<file path="config.mk">
export PLATFORM = asap7
export DESIGN_NAME = ad9516_cfg_table
export DESIGN_NICKNAME = d
export VERILOG_FILES = /design/src/rtl/ad9516_pkg.sv /design/src/rtl/ad9516_default_rom.sv /design/src/rtl/ad9516_cfg_table.sv
export SDC_FILE = /design/constraint.sdc
export NUM_CORES = 2
export LEC_CHECK = 0
export BUFFER_PORTS_ARGS = -buffer_cell BUFx2_ASAP7_75t_R
export CAP_MARGIN = 5
export CORE_ASPECT_RATIO = 1.4
export CORE_MARGIN = 3
export CORE_UTILIZATION = 55
export CORNER = BC
export DETAILED_ROUTE_END_ITERATION = 8
export GPL_TIMING_DRIVEN = 0
export PLACE_DENSITY = 0.76
export SYNTH_ARGS = -nofsm -noshare
export SYNTH_HDL_FRONTEND = slang
export SYNTH_HIERARCHICAL = 1
export SYNTH_MINIMUM_KEEP_SIZE = 0
export SYNTH_SLANG_ARGS = --single-unit
</file>
<file path="constraint.sdc">
# times in ps, capacitances in fF
create_clock -name clk -period 435 [get_ports clk]
set_input_delay 0 -clock clk [delete_from_list [all_inputs] [get_ports clk]]
set_output_delay 0 -clock clk [all_outputs]
set_load 2 [all_outputs]
</file>
<file path="src/rtl/ad9516_pkg.sv">
// Shared types for the AD9516-0 configuration table: word width, address width
// and the table sequencer state encoding.
package ad9516_pkg;

    localparam int AD9516_AW = 7;
    localparam int AD9516_DW = 24;

    typedef logic [AD9516_DW-1:0] AD9516_WORD_T;

    typedef enum logic [1:0] {
        ST_INIT,
        ST_READY,
        ST_SCAN
    } ad9516_state_t;

    // Host-supplied lengths above the physical table size saturate at 128.
    function automatic logic [7:0] ad9516_clamp_count(input logic [7:0] cnt);
        return (cnt > 8'd128) ? 8'd128 : cnt;
    endfunction

endpackage

</file>
<file path="src/rtl/ad9516_default_rom.sv">
// Synchronous default-value ROM for the AD9516-0 table (one-cycle read latency).
// Entries past DEFAULT_COUNT-1 read as zero; the last valid entry is the 0x232 update command.
module ad9516_default_rom
    import ad9516_pkg::*;
#(
    parameter int DEFAULT_COUNT = 64
) (
    input  logic                 clk,
    input  logic [AD9516_AW-1:0] addr_i,
    output AD9516_WORD_T         data_o
);

    // Word layout: R/W=0, W1:W0=00 (one byte), 13-bit register address, 8-bit data.
    function automatic AD9516_WORD_T rom_word(input logic [AD9516_AW-1:0] a);
        if (int'(a) == DEFAULT_COUNT - 1)
            return {3'b000, 13'h232, 8'h01};
        else if (int'(a) < DEFAULT_COUNT - 1)
            return {3'b000, 13'h010 + {6'b0, a}, ({1'b0, a} * 8'd37) + 8'h5A};
        else
            return '0;
    endfunction

    always_ff @(posedge clk) begin
        data_o <= rom_word(addr_i);
    end

endmodule

</file>
<file path="src/rtl/ad9516_cfg_table.sv">
// AD9516-0 SPI register table: ROM preload after reset, registered lookup for the driver.
// Define AD9516_CFG_HOST_WR_EN to add the host write port, commit and checksum rescan.
module ad9516_cfg_table
    import ad9516_pkg::*;
#(
    parameter int DEPTH         = 128,
    parameter int DEFAULT_COUNT = 64
) (
    input  logic                 clk,
    input  logic                 rst,
    input  logic [AD9516_AW-1:0] data_addr,
    output AD9516_WORD_T         data_to_spi,
    output logic                 adend,
`ifdef AD9516_CFG_HOST_WR_EN
    input  logic                 host_wr,
    input  logic [AD9516_AW-1:0] host_addr,
    input  AD9516_WORD_T         host_data,
    input  logic                 host_commit,
    input  logic [7:0]           host_count,
`endif
    output logic                 ready,
    output logic [7:0]           entry_count,
    output AD9516_WORD_T         table_xor
);

    ad9516_state_t        state_q;
    logic [7:0]           idx_q;
    logic                 ready_q;
    logic                 adend_q;
    AD9516_WORD_T         data_q;
    logic [7:0]           count_q;
    AD9516_WORD_T         xor_q;
    logic [DEPTH-1:0]     vld_q;
    AD9516_WORD_T         mem_q [DEPTH];
    AD9516_WORD_T         rom_q;
    logic                 ram_we;
    logic [AD9516_AW-1:0] ram_waddr;
    AD9516_WORD_T         ram_wdata;
`ifdef AD9516_CFG_HOST_WR_EN
    AD9516_WORD_T         word_q;
`endif

    ad9516_default_rom #(
        .DEFAULT_COUNT(DEFAULT_COUNT)
    ) u_rom (
        .clk   (clk),
        .addr_i(idx_q[AD9516_AW-1:0]),
        .data_o(rom_q)
    );

    always_comb begin
        ram_we    = 1'b0;
        ram_waddr = 7'(idx_q - 8'd1);
        ram_wdata = rom_q;
        if (state_q == ST_INIT && idx_q != 8'd0)
            ram_we = 1'b1;
`ifdef AD9516_CFG_HOST_WR_EN
        if (state_q == ST_READY && host_wr) begin
            ram_we    = 1'b1;
            ram_waddr = host_addr;
            ram_wdata = host_data;
        end
`endif
    end

    always_ff @(posedge clk) begin
        if (ram_we)
            mem_q[ram_waddr] <= ram_wdata;
    end

    // vld_q masks RAM cells not written since reset, so stale host data never reappears.
    always_ff @(posedge clk or posedge rst) begin
        if (rst) begin
            state_q <= ST_INIT;
            idx_q   <= '0;
            ready_q <= 1'b0;
            adend_q <= 1'b1;
            data_q  <= '0;
            count_q <= '0;
            xor_q   <= '0;
            vld_q   <= '0;
`ifdef AD9516_CFG_HOST_WR_EN
            word_q  <= '0;
`endif
        end else begin
            if (ram_we)
                vld_q[ram_waddr] <= 1'b1;
            unique case (state_q)
                ST_INIT: begin
                    idx_q <= idx_q + 8'd1;
                    if (idx_q != 8'd0)
                        xor_q <= xor_q ^ rom_q;
                    if (idx_q == 8'(DEFAULT_COUNT)) begin
                        state_q <= ST_READY;
                        count_q <= 8'(DEFAULT_COUNT);
                        ready_q <= 1'b1;
                        idx_q   <= '0;
                    end
                end
                ST_READY: begin
`ifdef AD9516_CFG_HOST_WR_EN
                    if (host_commit) begin
                        state_q <= ST_SCAN;
                        ready_q <= 1'b0;
                        adend_q <= 1'b1;
                        count_q <= ad9516_clamp_count(host_count);
                        xor_q   <= '0;
                        idx_q   <= '0;
                    end else
`endif
                    begin
                        data_q  <= vld_q[data_addr] ? mem_q[data_addr] : '0;
                        adend_q <= ({1'b0, data_addr} >= count_q);
                    end
                end
`ifdef AD9516_CFG_HOST_WR_EN
                // RAM word fetched in one cycle is folded into the checksum the next.
                ST_SCAN: begin
                    if (idx_q != 8'd0)
                        xor_q <= xor_q ^ word_q;
                    if (idx_q == count_q) begin
                        state_q <= ST_READY;
                        ready_q <= 1'b1;
                    end else begin
                        word_q <= vld_q[idx_q[AD9516_AW-1:0]] ? mem_q[idx_q[AD9516_AW-1:0]] : '0;
                        idx_q  <= idx_q + 8'd1;
                    end
                end
`endif
                default: state_q <= ST_INIT;
            endcase
        end
    end

    assign ready       = ready_q;
    assign adend       = adend_q;
    assign data_to_spi = data_q;
    assign entry_count = count_q;
    assign table_xor   = xor_q;

endmodule

</file>
; ---- Word-level counts from Yosys, hierarchy flattened
; Memory sizes are Yosys's and may differ from the RTL's.
; Cells that the tools add are included.
[word_totals]
n_memories = 1
mem_bits_rw = 3072
register_bits = 212
in_bits = 9
[classes]
bitwise = 4
n_eq_ne = 4
multipliers = 1
n_reduce_logical = 8
n_addsub = 4
order_cmp = 5
n_mux = 12
[memory_table]
columns = memory, words, width, read_ports, rd_clocked_by_memory_dff, wr, line_no
row1 = mem_q, 128, 24, 1, 0, 1, ad9516_cfg_table.sv:34  ; AD9516_WORD_T mem_q [DEPTH];
[op_table]
columns = operator, n
row1 = $or 128x128->128, 1
row2 = $mux 24, 1
row3 = $xor 24x24->24, 1
row4 = $mux 18, 1
row5 = $lt 7x8->1 const B, 2
row6 = $add 5x7->8 const A, 1
row7 = $add 8x1->8 const B, 1
row8 = $add 8x7->8 const B, 1
row9 = $eq 8x7->1 const B, 1
row10 = $mul 7x6->8 const B, 1
row11 = $mux 8, 1
row12 = $reduce_bool 8->1, 1
row13 = $bmux 1 s7, 1
row14 = $demux 1 s7, 1
row15 = $eq 7x7->1 const B, 1
row16 = $ge 7x1->1 const B, 1
row17 = $ge 7x7->1, 1
row18 = $lt 7x6->1 const B, 1
row19 = $sub 7x1->7 const B, 1
row20 = $reduce_and 2->1, 3
row21 = $mux 1, 5
row22 = $pmux 2 s2, 1
row23 = $eq 2x1->1 const B, 1
row24 = $logic_and 1x1->1, 2
row25 = other kinds (5), 6

; ---- Depth between registers and ports, before layout
[depth]
ltp_word = 6
depth_mapped = 14
ltp_nobuf = 11

; ---- By module
; Netlist, hierarchy kept.
[by_module_without_submodules]
columns = mod, cells_per_inst, area_each_um2, instances, seq_area_each_um2
row1 = ad9516_cfg_table, 17068, 2161.704, 1, 966.683
row2 = ad9516_default_rom, 117, 14.332, 1, 4.957

; ---- Least setup slack after synthesis
; Ideal clock, no wire load.
[synth_timing]
kind = flip-flop to flip-flop
from = register idx_q[0]
to = register u_rom.data_o[7]
arrival_time_ps = 350.5
setup_ps = 15.1
path_slack_ps = 69.5
path_stages_with_launch = 11
cell_sequence = DFFASRHQNx1 BUFx6f INVx1 FAx1 NOR2x1 FAx1 FAx1 XNOR2x2 XNOR2x2 OA21x2 OA21x2
[synth_via]
elab_chain_cells = 3
elab_cells_between_ends = 6
classes_between = 1 x add/sub / 1 x mul / 1 x order compare / 1 x eq/ne / 1 x bitwise / 1 x reduce/logical
[synth_lines]
columns = element, line_no
row1 = start: declaration, ad9516_cfg_table.sv:27  ; logic [7:0] idx_q;
row2 = start signal: assignment, ad9516_cfg_table.sv:90  ; idx_q <= idx_q + 8'd1;
row3 = branches (longest 3 deep; another with $mul 7x6->8), --
row4 = end signal: assignment, ad9516_default_rom.sv:24  ; data_o <= rom_word(addr_i);
row5 = end: declaration, ad9516_default_rom.sv:10  ; output AD9516_WORD_T data_o
; Parallel ways; which one is timed is not known.
; A chain may end at the register's enable or synchronous reset.

; ---- Worst setup path after layout
[layout_timing]
from = register idx_q[4]
to = memory mem_q[104][17] (netlist bit)
[layout_via]
elab_chain_cells = 5
elab_cells_between_ends = 6
classes_between = 1 x add/sub / 3 x mux / 2 x reduce/logical
[layout_lines]
columns = element, line_no
row1 = $reduce_bool 8->1, ad9516_cfg_table.sv:55  ; if (state_q == ST_INIT && idx_q != 8'd0)
row2 = $logic_and 1x1->1, ad9516_cfg_table.sv:55
row3 = $mux 1, ad9516_cfg_table.sv:55
row4 = $mux 1, ad9516_cfg_table.sv:67  ; if (ram_we)
row5 = $mux 1 (implied by the code), ad9516_cfg_table.sv:68  ; mem_q[ram_waddr] <= ram_wdata;
row6 = end: declaration, ad9516_cfg_table.sv:34
; Parallel ways exist; a longest one is shown, timed or not.

==> results.txt <==
Status: finished, violations left
Failing checks: setup timing
Vias in the first global route: 147.6k
Critical Path AT: 550 ps
Number of vias per cell: 10.81
Root buf cell: BUFx16f
Num ports: 67
Psw: 0.006196 W
WL M4: 28.35 mm
Crit Reg-Reg Startpoint: idx_q[4]
Maxcap violations: 0
Post-Syn Area per Cell: 0.1266 um2
Grt ovf: 0
Seq/Total Area, Yosys: 44.65%
Synth Warn #: 33
Antenna Cells: 0
Main synth FF type: DFFHQNx1
Drt drc: 0
#FFs+latches synth: 3276
Starting density of the core: 55.36%
Crit path capture type: flip-flop
DRT iter0 DRCs: 8081
Nets: 17.64k
Unrepaired setup endpoints after global routing: false
Internal: 0.01750 W
CP startpoint kind: flip-flop
Routability Congestion: 0.8514
Count of pins over their slew limit: 0
Crit-path max FO: 10
Cell Area, Placed: 2214 um2
Hold WC Path Type: in -> async
Die height: 80.42 um
Relative slew slack: 15.91%
CTS sink count: 3276
First-pass GRT wire length: 149.1 mm
Synthesized area: 2176 um2
Largest net degree at the start of global routing: 64
Cell Pwr Density: 10290 nW/um2
Synth async-reset ratio: 5.708%
Later-pin clock latency in the skew report: 117 ps
Req. time, crit path: 541 ps
Clock Pin Slew Worst Setup and Hold Paths: 18 ps
Post-route M2 wirelength: 22.15 mm
Site row count: 274
Final Cell Area: 2302 um2
Vias: 200.7k
First drt pass iteration count: 8
Slew of the pin with the lowest slew margin: 269.1 ps
Max Fclk: 2.256 GHz
GRT Overall Usage: 29.53%
Worst hold slack: 29.80 ps
FF-to-FF setup slack: -8 ps
Share of layout cells above drive strength 1: 22.85%
M3 WL: 46.22 mm
Port-buffer cells: 57
Final HPWL DP: 85.75 mm
Longest Clk Path Bufs: 4
Sequential fraction of design power: 47.0%
Final period util: 101.9%
Sw frac: 26.15%
R2R cell count: 9
Final hold violation count: 0
Yosys cell types: 51
Post-route minimum period: 443.2 ps
H-tree depth: 4
CTS tree: done
Worst vdd ir: 4882 uV
CP Class: reg -> reg
Combinational share of power: 10.6%
End of the worst register-to-register path: mem_q[104][17]
Post-Route WL: 124.4 mm
Area of the core: 3931 um2
Setup violations, final: 4
Syn Inst Count: 17.19k
Detail Route Antenna Nets: 0
Area Growth Syn to Fin: 5.790%
Post-CTS Resized: 0
Worst Slack Setup Final: -8.242 ps
Die area: 4758 um2
WL/cell: 6.701 um
Clock Power Share: 42.4%
Clock skew: 17.54 ps
TritonCTS buffer count: 159
Die width: 59.16 um
Leak pwr: 1521 nW
-- critical path, stage by stage (launching register included) --
cell	delay, ps
DFFASRHQNx1	62
INVx1	53
NOR2x1	20
AO21x1	20
BUFx2	41
NAND2x1	83
NOR2x1	44
BUFx3	34
BUFx2	37
AO21x1	21
-- layer usage --
metal  share of wire, %  track usage (%)  vias to the layer above
M7                  2.1            4.880                        -
M6                  2.6            3.114                      458
M5                   18            30.07                     2296
M4                   23            24.36                    10190
M3                   37            47.93                    29410
M2                   18            42.44                   101100
M1                    -                -                    57250
-- worst max-delay path by stage --
stage	start	to	slack [ps]	cells after the start
2_1_floorplan	idx_q[0]	u_rom/data_o[7]	69	10
3_3_place_gp	data_addr[0]	data_to_spi[11]	-5	12
3_5_place_dp	data_addr[0]	data_to_spi[11]	-8	12
4_1_cts	idx_q[0]	u_rom/data_o[7]	10	10
5_1_grt	idx_q[4]	mem_q[104][17]	17	9
6_report	idx_q[4]	mem_q[104][17]	-8	9
-- repair_timing --
item,CTS,global route
hold buffers,22,0
setup buffers,0,3
setup endpoints to repair,0,1
endpoints found under the hold margin,212,0
-- cells by family after synthesis --
kind of cell | share of synthesized area (%)
simple gates | 22.91
compound gates | 23.26
flops | 44.65
buf+inv | 8.817
xor+xnor | 0.3096
fa+ha+maj | 0.03752
other cells | 0.006030
-- per-stage QoR --
stage | worst slack, ps | instances | power (W) | setup TNS, ps | util, %
2_1_floorplan | 69.48 | 17380 | 0.01277 | 0 | -
3_3_place_gp | -4.828 | 18270 | 0.01376 | -9.954 | 56.29
3_5_place_dp | -7.871 | 18270 | 0.01376 | -14.61 | 56.32
4_1_cts | 10.48 | 18570 | 0.02311 | 0 | 58.55
5_1_grt | 16.89 | 18570 | 0.02346 | 0 | 58.56
6_report | -8.242 | 18570 | 0.02370 | -25.09 | 58.56
-- power by group through the flow --
| stage | logic, W | registers (W) | clock network (W) |
|---|---|---|---|
| 6_report | 0.00250 | 0.0111 | 0.0100 |
| 5_1_grt | 0.00230 | 0.0111 | 0.0100 |
| 4_1_cts | 0.00221 | 0.0112 | 0.00972 |
| 3_5_place_dp | 0.00220 | 0.0116 | 0 |
| 3_3_place_gp | 0.00219 | 0.0116 | 0 |
| 2_1_floorplan | 0.00122 | 0.0116 | 0 |
-- cell usage in the layout, fill, tap and decap left out, types with 24 or more instances in the layout --
master	count
OR3x1	93
AO32x1	24
OR4x1	176
AO221x1	50
BUFx6f	33
OA33x2	34
OAI21x1	80
AND4x1	29
TIEHIx1	187
AO33x2	72
BUFx4f	58
XNOR2x2	40
AO21x1	3296
NAND2x1	1657
AND2x2	230
OR2x2	72
OA211x2	1375
AND3x1	116
OR5x1	126
BUFx3	182
BUFx24	155
BUFx2	1520
INVx1	1473
NOR2x1	3054
OA21x2	162
DFFHQNx1	3089
DFFASRHQNx1	187
-- synthesized netlist by cell type, types with 32 or more instances --
cell,n,area (um2)
AND2x2,230,20.12
AND3x1,116,10.15
AO21x1,3296,288.3
AO221x1,50,7.290
AO33x2,72,10.50
BUFx2,1418,103.4
BUFx3,179,15.66
BUFx6f,32,4.666
DFFASRHQNx1,187,70.89
DFFHQNx1,3089,900.8
INVx1,1473,64.43
NAND2x1,1657,145.0
NOR2x1,3054,267.2
OA211x2,1375,160.4
OA21x2,162,16.53
OA33x2,34,4.957
OAI21x1,80,9.331
OR2x2,72,6.299
OR3x1,93,8.136
OR4x1,176,17.96
OR5x1,126,14.70
XNOR2x2,40,6.415
-- sequential cells by signal, summed over array words and instances (netlist names) --
register      cells
adend             1
data_to_spi      24
idx_q             8
mem_q          3072
ready             1
state_q           1
table_xor        24
u_rom/data_o     17
vld_q           128
-- area by class of cell --
cell class              instances  area (um2)
repair buffers                 85       6.984
clock inverters                31       3.295
fillers                     20470        1629
well taps                     824       24.03
clock buffers                 246       82.93
flip-flops and latches       3276       971.6
inverters                    1474       64.53
multi-input cells           10770        1012
tie cells                     202       8.835
plain buffers                1658       127.4
(Power assumes the default switching activity.)
